**config.mk**
```make
export PLATFORM = ihp-sg13g2
export DESIGN_NAME = fetch_unit
export DESIGN_NICKNAME = d
export VERILOG_FILES = /design/src/rtl/fetch_unit.sv
export SDC_FILE = /design/constraint.sdc
export NUM_CORES = 1
export LEC_CHECK = 0
export BUFFER_PORTS_ARGS = -buffer_cell sg13g2_buf_2
export CAP_MARGIN = 10
export CORE_MARGIN = 20
export CORE_UTILIZATION = 51
export DETAILED_ROUTE_END_ITERATION = 10
export PLACE_DENSITY_LB_ADDON = 0.12
export SLEW_MARGIN = 5
export SYNTH_ARGS = -nofsm -noshare
export SYNTH_HDL_FRONTEND = slang
export SYNTH_HIERARCHICAL = 1
export SYNTH_SLANG_ARGS = --single-unit
```
**constraint.sdc**
```tcl
create_clock -name clk -period 1.38 [get_ports clk]
set_input_delay 0.276 -clock clk [delete_from_list [all_inputs] [get_ports clk]]
set_output_delay 0.276 -clock clk [all_outputs]
set_load 0.01 [all_outputs]
```
**src/rtl/fetch_unit.sv**
```systemverilog
// lx32 instruction-fetch stage: owns the PC, issues in-order imem requests and buffers
// {pc, instr} for decode; execute redirects flush the buffer and discard wrong-path fetches.

module fetch_unit_checker #(
   parameter int unsigned WIDTH = 32,
   parameter int unsigned CW    = 2
) (
   input logic             clk,
   input logic             rst_n,
   input logic             redirect,
   input logic             req_valid,
   input logic             req_ready,
   input logic [WIDTH-1:0] req_addr,
   input logic             rsp_valid,
   input logic [CW-1:0]    outstanding
);
   rsp_has_outstanding: assert property (@(posedge clk) disable iff (!rst_n)
      rsp_valid |-> (outstanding != '0));

   req_held_until_ready: assert property (@(posedge clk) disable iff (!rst_n)
      (req_valid && !req_ready && !redirect) |=> (req_valid && $stable(req_addr)));
endmodule

module fetch_unit #(
   parameter int unsigned       WIDTH    = 32,
   parameter logic [WIDTH-1:0]  RESET_PC = {WIDTH{1'b0}},
   parameter int unsigned       DEPTH    = 2
) (
   input  logic             clk,
   input  logic             rst_n,
   input  logic             redirect_i,
   input  logic [WIDTH-1:0] redirect_pc_i,
   output logic             imem_req_valid_o,
   input  logic             imem_req_ready_i,
   output logic [WIDTH-1:0] imem_req_addr_o,
   input  logic             imem_rsp_valid_i,
   input  logic [31:0]      imem_rsp_data_i,
   output logic             if_valid_o,
   input  logic             if_ready_i,
   output logic [WIDTH-1:0] if_pc_o,
   output logic [31:0]      if_instr_o
);
   localparam int unsigned CW = $clog2(DEPTH + 1);
   localparam int unsigned PW = (DEPTH > 1) ? $clog2(DEPTH) : 1;

   typedef enum logic [1:0] {IDLE = 2'd0, RUN = 2'd1, DRAIN = 2'd2} state_t;

   state_t           state_r, state_nxt_s;
   logic [WIDTH-1:0] pc_r, pc_nxt_s;
   logic [CW-1:0]    outstanding_r, outstanding_nxt_s;
   logic [CW-1:0]    drop_r, drop_nxt_s;
   logic [CW-1:0]    count_r, count_nxt_s;
   logic [PW-1:0]    head_r, head_nxt_s, tail_r, tail_nxt_s;
   logic [PW-1:0]    pq_head_r, pq_head_nxt_s, pq_tail_r, pq_tail_nxt_s;
   logic [WIDTH-1:0] pq_r        [DEPTH];
   logic [WIDTH-1:0] buf_pc_r    [DEPTH];
   logic [31:0]      buf_instr_r [DEPTH];
   logic [CW:0]      credit_use_s;
   logic             req_valid_s, hs_s, rsp_s, pop_s, push_s;

   function automatic logic [PW-1:0] ptr_inc(input logic [PW-1:0] p);
      if (p == PW'(DEPTH - 1)) begin
         return '0;
      end else begin
         return p + PW'(1);
      end
   endfunction

   // Handshake decode and next value of every control register.
   always_comb begin
      credit_use_s  = {1'b0, outstanding_r} + {1'b0, count_r};
      req_valid_s   = (state_r == RUN) && (credit_use_s < (CW + 1)'(DEPTH));
      hs_s          = req_valid_s && imem_req_ready_i;
      rsp_s         = imem_rsp_valid_i;
      pop_s         = (count_r != '0) && if_ready_i;
      push_s        = rsp_s && !redirect_i && (drop_r == '0);
      state_nxt_s   = state_r;
      pc_nxt_s      = pc_r;
      drop_nxt_s    = drop_r;
      count_nxt_s   = count_r;
      head_nxt_s    = head_r;
      tail_nxt_s    = tail_r;
      pq_head_nxt_s = pq_head_r;
      pq_tail_nxt_s = pq_tail_r;

      if (hs_s && !rsp_s) begin
         outstanding_nxt_s = outstanding_r + CW'(1);
      end else if (!hs_s && rsp_s) begin
         outstanding_nxt_s = outstanding_r - CW'(1);
      end else begin
         outstanding_nxt_s = outstanding_r;
      end

      // Stale responses still pop the pc queue so it stays aligned with memory order.
      if (hs_s) begin
         pq_tail_nxt_s = ptr_inc(pq_tail_r);
      end else begin
         pq_tail_nxt_s = pq_tail_r;
      end
      if (rsp_s) begin
         pq_head_nxt_s = ptr_inc(pq_head_r);
      end else begin
         pq_head_nxt_s = pq_head_r;
      end

      if (redirect_i) begin
         pc_nxt_s    = redirect_pc_i & {{(WIDTH - 2){1'b1}}, 2'b00};
         drop_nxt_s  = outstanding_nxt_s;
         count_nxt_s = '0;
         head_nxt_s  = '0;
         tail_nxt_s  = '0;
      end else begin
         if (hs_s) begin
            pc_nxt_s = pc_r + WIDTH'(32'd4);
         end else begin
            pc_nxt_s = pc_r;
         end
         if (rsp_s && (drop_r != '0)) begin
            drop_nxt_s = drop_r - CW'(1);
         end else begin
            drop_nxt_s = drop_r;
         end
         if (push_s && !pop_s) begin
            count_nxt_s = count_r + CW'(1);
         end else if (!push_s && pop_s) begin
            count_nxt_s = count_r - CW'(1);
         end else begin
            count_nxt_s = count_r;
         end
         if (push_s) begin
            tail_nxt_s = ptr_inc(tail_r);
         end else begin
            tail_nxt_s = tail_r;
         end
         if (pop_s) begin
            head_nxt_s = ptr_inc(head_r);
         end else begin
            head_nxt_s = head_r;
         end
      end

      case (state_r)
         IDLE: state_nxt_s = RUN;
         RUN: begin
            if (redirect_i && (outstanding_nxt_s != '0)) begin
               state_nxt_s = DRAIN;
            end else begin
               state_nxt_s = RUN;
            end
         end
         DRAIN: begin
            if (drop_nxt_s == '0) begin
               state_nxt_s = RUN;
            end else begin
               state_nxt_s = DRAIN;
            end
         end
         default: state_nxt_s = IDLE;
      endcase
   end

   // Control registers.
   always_ff @(posedge clk or negedge rst_n) begin
      if (!rst_n) begin
         state_r       <= IDLE;
         pc_r          <= RESET_PC;
         outstanding_r <= '0;
         drop_r        <= '0;
         count_r       <= '0;
         head_r        <= '0;
         tail_r        <= '0;
         pq_head_r     <= '0;
         pq_tail_r     <= '0;
      end else begin
         state_r       <= state_nxt_s;
         pc_r          <= pc_nxt_s;
         outstanding_r <= outstanding_nxt_s;
         drop_r        <= drop_nxt_s;
         count_r       <= count_nxt_s;
         head_r        <= head_nxt_s;
         tail_r        <= tail_nxt_s;
         pq_head_r     <= pq_head_nxt_s;
         pq_tail_r     <= pq_tail_nxt_s;
      end
   end

   // Pc queue of in-flight requests and the decode-side instruction buffer.
   always_ff @(posedge clk or negedge rst_n) begin
      if (!rst_n) begin
         for (int i = 0; i < DEPTH; i++) begin
            pq_r[i]        <= '0;
            buf_pc_r[i]    <= '0;
            buf_instr_r[i] <= 32'h0000_0000;
         end
      end else begin
         if (hs_s) begin
            pq_r[pq_tail_r] <= pc_r;
         end
         if (push_s) begin
            buf_pc_r[tail_r]    <= pq_r[pq_head_r];
            buf_instr_r[tail_r] <= imem_rsp_data_i;
         end
      end
   end

   assign imem_req_valid_o = req_valid_s;
   assign imem_req_addr_o  = pc_r;
   assign if_valid_o       = (count_r != '0);
   assign if_pc_o          = if_valid_o ? buf_pc_r[head_r] : '0;
   assign if_instr_o       = if_valid_o ? buf_instr_r[head_r] : 32'h0000_0000;

   fetch_unit_checker #(.WIDTH(WIDTH), .CW(CW)) u_checker (
      .clk         (clk),
      .rst_n       (rst_n),
      .redirect    (redirect_i),
      .req_valid   (req_valid_s),
      .req_ready   (imem_req_ready_i),
      .req_addr    (pc_r),
      .rsp_valid   (imem_rsp_valid_i),
      .outstanding (outstanding_r)
   );
endmodule

```
==> out/qor.yml, run 1 <==
sta:
  slew_viol_final: 0
  setup_viol: 0
  maxSlewHeadroom_pct: 90.13
  hold_viol_final: 0
  setup_ws_ps: 42.56
  min_period_over_period_pct: 96.92
  fin_hold_ws_ps: 152.1
  rsz0062_at_grt: "yes"
  drv_fanout: 0
  period_minus_slack_ps: 1337
  tightest_slew_ps: 247.4
  finalClockSkew_ps: 8.052
  max_freq_mhz: 747.7
cts:
  clock_latency_ps: 290
  htreeDepth: 3
  tritoncts: "built"
  cts_made_buffers: 38
  cts.sinks: 226
  clockRootBuffer: "buf_8"
  hold_buffers: 0
  cts.path.max_buffers: 3
  clk_pin_slew_worst_paths_ps: 30
grt:
  grt_overflow_total: 0
  gr-usage-metal2_pct: 19.92
  grt_use_metal4_pct: 0
  antenna_found_initial: 0
  grt_pass1_vias: 8297
  grt_max_degree: 9
  top_usage_layer: "Metal2"
  grt_pass1_wl_um: 55340
  use_metal3_pct: 14.90
  grtUsageTotal_pct: 8.579
place:
  pre_cts_slack_ps: -37.15
  dp_hpwl_um: 28150
  port_buffers: 161
  place_inst: 1280
  routabilityCongestion: 0.5481
detailed_routing:
  num_vias: 7704
  drc: 0
  drtPass1Iterations: 4
  ant_nets: 0
  viasPerCell: 5.762
  drt-total-wl_um: 35720
  wl_per_cell_um: 26.71
  drtIter0Drc: 326
worst_hold_path:
  hold_end: "imem_req_addr_o[17]"
  hold_path_class: "in -> reg"
  hold_depth: 3
  worstHoldStart: "redirect_pc_i[17]"
critical_path:
  rr_endpoint: "imem_req_addr_o[31]"
  path_class: "reg -> out"
  r2r_cells: 7
  crit-reg2reg-launch: "count_r[1]"
  startpoint_type: "flip-flop"
  end_kind: "output pin"
  reg2reg_setup_slack_ps: 70
  crit_fanout: 8
  required_ps: 1100
  cp_data_arrival_time_ps: 1060
synthesis:
  synth-seq-area-share_pct: 57.63
  synth_cell_type_count: 30
  ys_ff_latch: 226
  netlist_area_mm2: 0.01921
  syn_inst: 1009
  synth_ff_type: "dfrbpq_1"
  yosysWarnings: 3
  avgSynthCellArea_um2: 19.04
pwr:
  p_leak_nw: 972.5
  powerDensity_mw_per_mm2: 995.7
  peakVddDrop_v: 0.04510
  design_power_total_mw: 24.25
status:
  status: "completed"
final_layout:
  utilization_pct: 66.46
  final_nets: 1405
  synthToLayoutAreaGrowth_pct: 26.79
  mostFrequentLayoutCell: "dfrbpq_1"
  mostFrequentLayoutCells: "dfrbpq_1, buf_2, a21oi_1, mux2_1, buf_1"
  antennaDiodeCount: 0
  drive_gt1_share_pct: 25.73
  instances_no_fill: 1337
die:
  tap_cells: 0
  rows: 50
  coreArea_mm2: 0.03665
  fp.dieW_um: 234.1
  ios: 168
  dieArea_mm2: 0.05480
  start_util_pct: 52.42
  die_y_um: 234.1
run:
  maxCapViolations: 0
-- flip-flops by register name (all words and copies together), names as in the netlist, 2 cells and up --
register,flops
state_r,2
buf_instr_r,64
imem_req_addr_o,30
drop_r,2
count_r,2
outstanding_r,2
buf_pc_r,60
pq_r,60
-- cell type report --
cell class	instances	area, µm²
Clock buffer	42	1709
Fill cell	1700	12290
Inverter	12	67.13
Multi-Input combinational cell	688	7510
Sequential cell	226	11080
Tie cell	4	29.03
Timing Repair Buffer	365	3964
-- worst max path at each step --
stage | from | slack, ps | endpoint
after CTS | head_r | -6 | if_pc_o[9]
after global routing | head_r | -60 | if_pc_o[4]
final | head_r | 40 | if_pc_o[4]
after detailed placement | imem_req_ready_i | -40 | imem_req_addr_o[11]
after floorplan | imem_rsp_valid_i | 30 | buf_instr_r[11]
after global placement | imem_req_ready_i | 7 | imem_req_addr_o[11]
-- metrics by stage --
step / cell area (µm²) / setup TNS (ps)
floorplan: 19230 / 0
global placement: 21740 / 0
detailed placement: 21740 / -82.72
CTS: 23740 / -12.53
global route: 24360 / -993.6
finish: 24360 / 0
-- where the power goes --
part / switching (mW) / internal [mW]
clock network: 1.87 / 3.94
registers: 0.958 / 12.6
logic: 2.20 / 2.70
-- logic make-up (layout without fill, tap and decap cells) --
kind of cell,after synthesis,after routing,synth area share [%]
xor+xnor,36,36,2.720
compound gates,205,205,9.700
mux,121,121,11.43
simple gates,326,326,14.05
buf+inv,94,419,4.430
flops,226,226,57.63
other cells,1,4,0.03778
-- Yosys cell counts, types with 3 or more instances --
| master | instances | share of area [%] |
|---|---|---|
| buf_2 | 24 | 1.1 |
| nor2b_1 | 36 | 1.7 |
| o21ai_1 | 41 | 1.9 |
| xnor2_1 | 17 | 1.3 |
| buf_1 | 46 | 1.7 |
| nand2_1 | 111 | 4.2 |
| inv_1 | 11 | 0.31 |
| nand4_1 | 8 | 0.45 |
| mux2_1 | 121 | 11 |
| a21oi_1 | 163 | 7.7 |
| and4_1 | 3 | 0.23 |
| nor2_1 | 72 | 2.7 |
| nor3_1 | 6 | 0.28 |
| and3_1 | 4 | 0.26 |
| and2_1 | 6 | 0.28 |
| dfrbpq_1 | 226 | 58 |
| buf_8 | 3 | 0.37 |
| xor2_1 | 19 | 1.4 |
| nand3_1 | 9 | 0.43 |
| buf_4 | 8 | 0.60 |
| nand2b_1 | 66 | 3.1 |
-- worst max-delay path: stages, from the launching register on --
cell and delay (ps):
dfrbpq_2 220, buf_8 110, buf_2 90, buf_8 80
nand2b_1 90, a21oi_1 80, buf_2 100
-- layer usage --
| metal | wire, µm | vias to the layer above |
|---|---|---|
| Metal1 | - | 4228 |
| Metal5 | 0 | - |
| Metal3 | 17320 | 61 |
| Metal2 | 18110 | 3415 |
| Metal4 | 293 | 0 |
-- repair_timing --
item	4_1_cts	5_1_grt
setup buffers	5	10
endpoints found under the setup margin	62	80
resized for setup	47	74
pin swaps	1	22
Power figures use the tool's default switching activity.
==> inputs of run 2 (changes only) <==
- MAX_ROUTING_LAYER: unset -> Metal4
==> run 2 against run 1 <==
Against the previous run: flip-flop and latch count unchanged; critical endpoint unchanged; first-iteration DRC count fell by 4.6%; highest routed layer unchanged; maximum frequency is 0.29% lower; routed wire length grew 0.28%; non-clock buffer count rose by 2; cell count up 0.15%; core utilization grew 0.079 points; final area grew 0.12%; clock skew down 1.1 ps.
==> out/qor.yml, run 2 (synthesis gave the netlist of run 1 again) <==
status:
  status: "completed"
critical_path:
  reg2reg_setup_slack_ps: 70  # about the same
  crit-reg2reg-launch: "count_r[1]"
  path_class: "reg -> out"
  end_kind: "output pin"
  startpoint_type: "flip-flop"
  max_stage_delay_ps: 220  # about the same
  rr_endpoint: "imem_req_addr_o[31]"
  required_ps: 1100  # about the same
  crit_slowest_cell: "dfrbpq_2"
  r2r_cells: 7  # unchanged
  crit_path_cell_trace: "buf_8, buf_2, buf_8, nand2b_1, a21oi_1, buf_2"
  cp_data_arrival_time_ps: 1070  # about the same
  crit_fanout: 8  # unchanged
worst_hold_path:
  hold_depth: 3  # unchanged
  hold_path_class: "in -> reg"
  worstHoldStart: "redirect_pc_i[17]"
  hold_end: "imem_req_addr_o[17]"
final_layout:
  synthToLayoutAreaGrowth_pct: 26.94
  antennaDiodeCount: 0  # unchanged
  mostFrequentLayoutCell: "dfrbpq_1"
  reg_top3: "buf_instr_r: 64 flops, buf_pc_r: 60 flops, pq_r: 60 flops"
  final_nets: 1407  # +0.14%
  regMostFlops: "buf_instr_r"
  mostFrequentLayoutCells: "dfrbpq_1, buf_2, a21oi_1, mux2_1, buf_1"
  largest_register_ffs: 64  # unchanged
  drive_gt1_share_pct: 25.69  # -0.038 points
  instances_no_fill: 1339  # +0.15%
cts:
  cts.sinks: 226  # unchanged
  cts.path.max_buffers: 3  # unchanged
  tritoncts: "built"
  clockRootBuffer: "buf_8"
  clock_latency_ps: 290  # about the same
  htreeDepth: 3  # unchanged
  clk_pin_slew_worst_paths_ps: 20  # about the same
  cts_made_buffers: 38  # unchanged
grt:
  grt_pass1_wl_um: 55420  # +0.14%
  grtUsageTotal_pct: 11.89  # +3.3 points
  antenna_found_initial: 0  # unchanged
  grt_overflow_total: 0  # unchanged
  grt_max_degree: 9  # unchanged
  grt_pass1_vias: 8341  # +0.53%
die:
  fp.dieW_um: 234.1  # unchanged
  tap_cells: 0  # unchanged
  ios: 168  # unchanged
  rows: 50  # unchanged
  die_y_um: 234.1  # unchanged
  coreArea_mm2: 0.03665  # unchanged
  start_util_pct: 52.42  # unchanged
  dieArea_mm2: 0.05480  # unchanged
detailed_routing:
  ant_nets: 0  # unchanged
  drc: 0  # unchanged
  drt-total-wl_um: 35820  # +0.28%
  drtPass1Iterations: 4  # unchanged
  viasPerCell: 5.758  # about the same
  wl_per_cell_um: 26.75  # +0.13%
  drtIter0Drc: 311  # -4.6%
  num_vias: 7710  # +0.078%
sta:
  period_minus_slack_ps: 1341  # +3.905 ps
  setup_viol: 0  # unchanged
  finalClockSkew_ps: 6.982  # -1.070 ps
  min_period_over_period_pct: 97.20  # +0.28 points
  tightest_slew_ps: 252.5  # +5.108 ps
  slew_viol_final: 0  # unchanged
  hold_viol_final: 0  # unchanged
  rsz0062_at_grt: "yes"
  drv_fanout: 0  # unchanged
  maxSlewHeadroom_pct: 89.93  # -0.20 points
  finalSetupTns_ps: 0  # unchanged
  max_freq_mhz: 745.5  # -0.29%
  setup_ws_ps: 38.65  # -3.905 ps
pwr:
  design_power_total_mw: 24.27  # about the same
  p_leak_nw: 971.3  # -0.12%
  peakVddDrop_v: 0.04559  # +1.1%
  powerDensity_mw_per_mm2: 995.3  # about the same
run:
  maxCapViolations: 0  # unchanged
place:
  dp_hpwl_um: 28150  # unchanged
  port_buffers: 161  # unchanged
  place_inst: 1280  # unchanged
  routabilityCongestion: 0.6827  # +25%
  pre_cts_slack_ps: -37.15  # unchanged
[run 2: final cells by class]
type | instances | area, µm²
Timing Repair Buffer | 367 | 3993
Fill cell | 1697 | 12270
Sequential cell | 226 | 11080
Inverter | 12 | 67.13
Multi-Input combinational cell | 688 | 7510
Clock buffer | 42 | 1709
Tie cell | 4 | 29.03
[run 2: what timing repair did]
action,in CTS,in global routing
hold buffers,0,0
pin swaps,1,22
resized for setup,47,74
setup endpoints to repair,62,80
setup buffers,5,12
[run 2: worst max-delay path by stage]
stage,startpoint,to
2_1_floorplan,imem_rsp_valid_i,buf_instr_r[11]
3_3_place_gp,imem_req_ready_i,imem_req_addr_o[11]
3_5_place_dp,imem_req_ready_i,imem_req_addr_o[11]
4_1_cts,head_r,if_pc_o[9]
5_1_grt,head_r,if_pc_o[4]
6_report,head_r,if_pc_o[4]
[run 2: layer usage]
metal | up-vias | GRT usage (%) | wire (µm)
Metal5 | - | - | 0
Metal4 | 0 | 0 | 177
Metal3 | 50 | 14.93 | 17290
Metal2 | 3427 | 19.89 | 18350
Metal1 | 4233 | - | -
[run 2: report_power, final]
part,internal [mW],switching (mW)
registers,12.6,0.953
clock network,3.94,1.88
logic,2.71,2.21
total,19.2,5.04
[run 2: worst max-delay path: cells and delay by family (launching register included)]
family | cells | cell delay (ps)
AO/OA/AOI/OAI | 1 | 90
buffers and inverters | 4 | 380
flip-flops | 1 | 220
AND/OR/NAND/NOR | 1 | 80
[run 2: stage by stage]
step                area [µm²]  hold WS [ps]  utilization [%]
floorplan                19230         263.2                -
global placement         21740         273.5            59.32
detailed placement       21740         278.8            59.32
CTS                      23740         129.1            64.76
global route             24390         121.7            66.53
finish                   24390         150.0            66.53
==> inputs of run 3 (changes only) <==
- REMOVE_ABC_BUFFERS: unset -> 1
==> run 3 against run 2 <==
Against the previous run: core utilization is 0.099 points lower; sequential power is essentially flat; sequential share of layout area increased by 0.075 points; largest cell class unchanged; via count up 0.67%; worst hold slack got worse by 3.1 ps; first-iteration DRC count increased by 0.96%; cell count decreased by 0.37%; critical path depth unchanged; count of clock-buffer cells in the layout did not move; die area unchanged; maximum frequency up 0.70%; final area down 0.15%.
==> out/qor.yml, run 3 (synthesis gave the netlist of run 1 again) <==
critical_path:
  required_ps: 1100  # about the same
  crit_fanout: 8  # unchanged
  rr_endpoint: "imem_req_addr_o[25]"
  r2r_cells: 8  # +1
  crit_path_cell_trace: "buf_8, buf_8, buf_4, nand2_1, a21oi_2, buf_2"
  cp_data_arrival_time_ps: 1060  # about the same
  crit-reg2reg-launch: "imem_req_addr_o[6]"
  crit_family: "buffers and inverters"
  max_stage_delay_ps: 210  # about the same
  path_class: "reg -> out"
  critical_path.most_common_cell: "buf_8"
  startpoint_type: "flip-flop"
  reg2reg_setup_slack_ps: 90  # +20 ps
  critical_path_buf_inv_count: 4  # unchanged
  crit_slowest_cell: "dfrbpq_2"
  crit_start: "head_r"
  end_kind: "output pin"
grt:
  antenna_found_initial: 0  # unchanged
  grt_overflow_total: 0  # unchanged
  grt_pass1_wl_um: 57190  # +3.2%
  grt_max_degree: 9  # unchanged
  grt_pass1_vias: 8444  # +1.2%
  grtUsageTotal_pct: 12.25  # +0.36 points
cts:
  htreeDepth: 3  # unchanged
  cts.sinks: 226  # unchanged
  clk_pin_slew_worst_paths_ps: 20  # about the same
  cts.path.max_buffers: 3  # unchanged
  hold_buffers: 0  # unchanged
  clock_latency_ps: 290  # about the same
  cts_made_buffers: 38  # unchanged
  clockRootBuffer: "buf_8"
  tritoncts: "built"
final_layout:
  final_nets: 1402  # -0.36%
  mostFrequentLayoutCells: "dfrbpq_1, buf_2, mux2_1, a21oi_1, buf_1"
  reg_top3: "buf_instr_r: 64 flops, buf_pc_r: 60 flops, pq_r: 60 flops"
  fill_cells: 1672  # -1.5%
  final_cell_area_mm2: 0.02435  # -0.15%
  drive_gt1_share_pct: 26.39  # +0.70 points
  instances_no_fill: 1334  # -0.37%
  multiInputGateArea_mm2: 0.007559  # +0.65%
  largest_register_ffs: 64  # unchanged
  mostFrequentLayoutCell: "dfrbpq_1"
  antennaDiodeCount: 0  # unchanged
  regMostFlops: "buf_instr_r"
  seqCellArea_mm2: 0.01108  # about the same
  synthToLayoutAreaGrowth_pct: 26.75
sta:
  tightest_slew_ps: 230.9  # -21.56 ps
  finalSetupTns_ps: 0  # unchanged
  max_freq_mhz: 750.8  # +0.70%
  finalClockSkew_ps: 3.666  # -3.316 ps
  drv_fanout: 0  # unchanged
  min_period_over_period_pct: 96.52  # -0.68 points
  period_minus_slack_ps: 1332  # -9.370 ps
  maxSlewHeadroom_pct: 90.79  # +0.86 points
  slew_viol_final: 0  # unchanged
  rsz0062_at_grt: "yes"
  hold_viol_final: 0  # unchanged
  setup_viol: 0  # unchanged
worst_hold_path:
  hold_end: "imem_req_addr_o[31]"
  hold_depth: 3  # unchanged
  worstHoldStart: "redirect_pc_i[31]"
  hold_path_class: "in -> reg"
die:
  coreArea_mm2: 0.03665  # unchanged
  start_util_pct: 52.42  # unchanged
  ios: 168  # unchanged
  fp.dieW_um: 234.1  # unchanged
  dieArea_mm2: 0.05480  # unchanged
  die_y_um: 234.1  # unchanged
  rows: 50  # unchanged
  tap_cells: 0  # unchanged
pwr:
  p_leak_nw: 979.5  # +0.84%
  peakVddDrop_v: 0.01114  # -76%
  powerDensity_mw_per_mm2: 996.0  # about the same
place:
  dp_hpwl_um: 28380  # +0.80%
  place_inst: 1287  # +0.55%
  post_dp_cell_area_mm2: 0.02187  # +0.58%
  routabilityCongestion: 0.6533  # -4.3%
  port_buffers: 161  # unchanged
detailed_routing:
  drc: 0  # unchanged
  drtPass1Iterations: 5  # +1
  num_vias: 7762  # +0.67%
  wl_per_cell_um: 27.72  # +3.6%
  drt-total-wl_um: 36980  # +3.2%
  viasPerCell: 5.819  # +1.1%
  drtIter0Drc: 314  # +0.96%
  ant_nets: 0  # unchanged
status:
  status: "completed"
run:
  maxCapViolations: 0  # unchanged
[run 3: cell count changes in the layout (fill, tap and decap cells not counted), sizes merged]
cell	before	now
buf	409	404
[run 3: timing repair]
action,CTS,global route
setup endpoints to repair,57,67
pin swaps,0,21
setup buffers,2,4
gates resized for setup,28,81
[run 3: worst max path at each step]
stage,endpoint,slack (ps),cells past startpoint
detailed placement,buf_pc_r[52],-40,10
floorplan,buf_instr_r[32],-2830,5
finish,if_instr_o[26],50,6
global route,if_pc_o[23],-50,6
CTS,if_instr_o[29],-0.2,6
global placement,buf_instr_r[33],-30,8
[run 3: layout make-up]
type                            instances  share of cell area [%]
Tie cell                                4                  0.1192
Sequential cell                       226                   45.50
Timing Repair Buffer                  362                   16.04
Multi-Input combinational cell        688                   31.04
Inverter                               12                  0.2757
Clock buffer                           42                   7.019
[run 3: stage by stage]
stage / util [%] / worst slack, ps / power (mW) / hold slack [ps]
2_1_floorplan: - / -2834 / 16.41 / 263.2
3_3_place_gp: 59.65 / -27.99 / 17.83 / 273.8
3_5_place_dp: 59.67 / -39.92 / 18.01 / 278.7
4_1_cts: 64.79 / -0.1946 / 24.00 / 126.0
5_1_grt: 66.44 / -50.92 / 25.29 / 118.2
6_report: 66.44 / 48.02 / 24.25 / 146.9
[run 3: power by group]
part	switching (mW)	internal [mW]	total [mW]
clock network	1.94	3.94	5.88
logic	2.20	2.66	4.87
registers	0.924	12.6	13.5
total	5.06	19.2	24.3
[run 3: tightest hold or removal path: cells and delay by family]
family	cells	cell delay (ps)
AO/OA/AOI/OAI	1	40
AND/OR/NAND/NOR	1	30
buffers and inverters	1	60
[run 3: routing by layer]
metal,up-vias,GRT usage (%),wire (µm)
Metal5,-,-,0
Metal3,38,14.56,16700
Metal2,3495,21.53,20090
Metal1,4229,-,-
Metal4,0,0,184
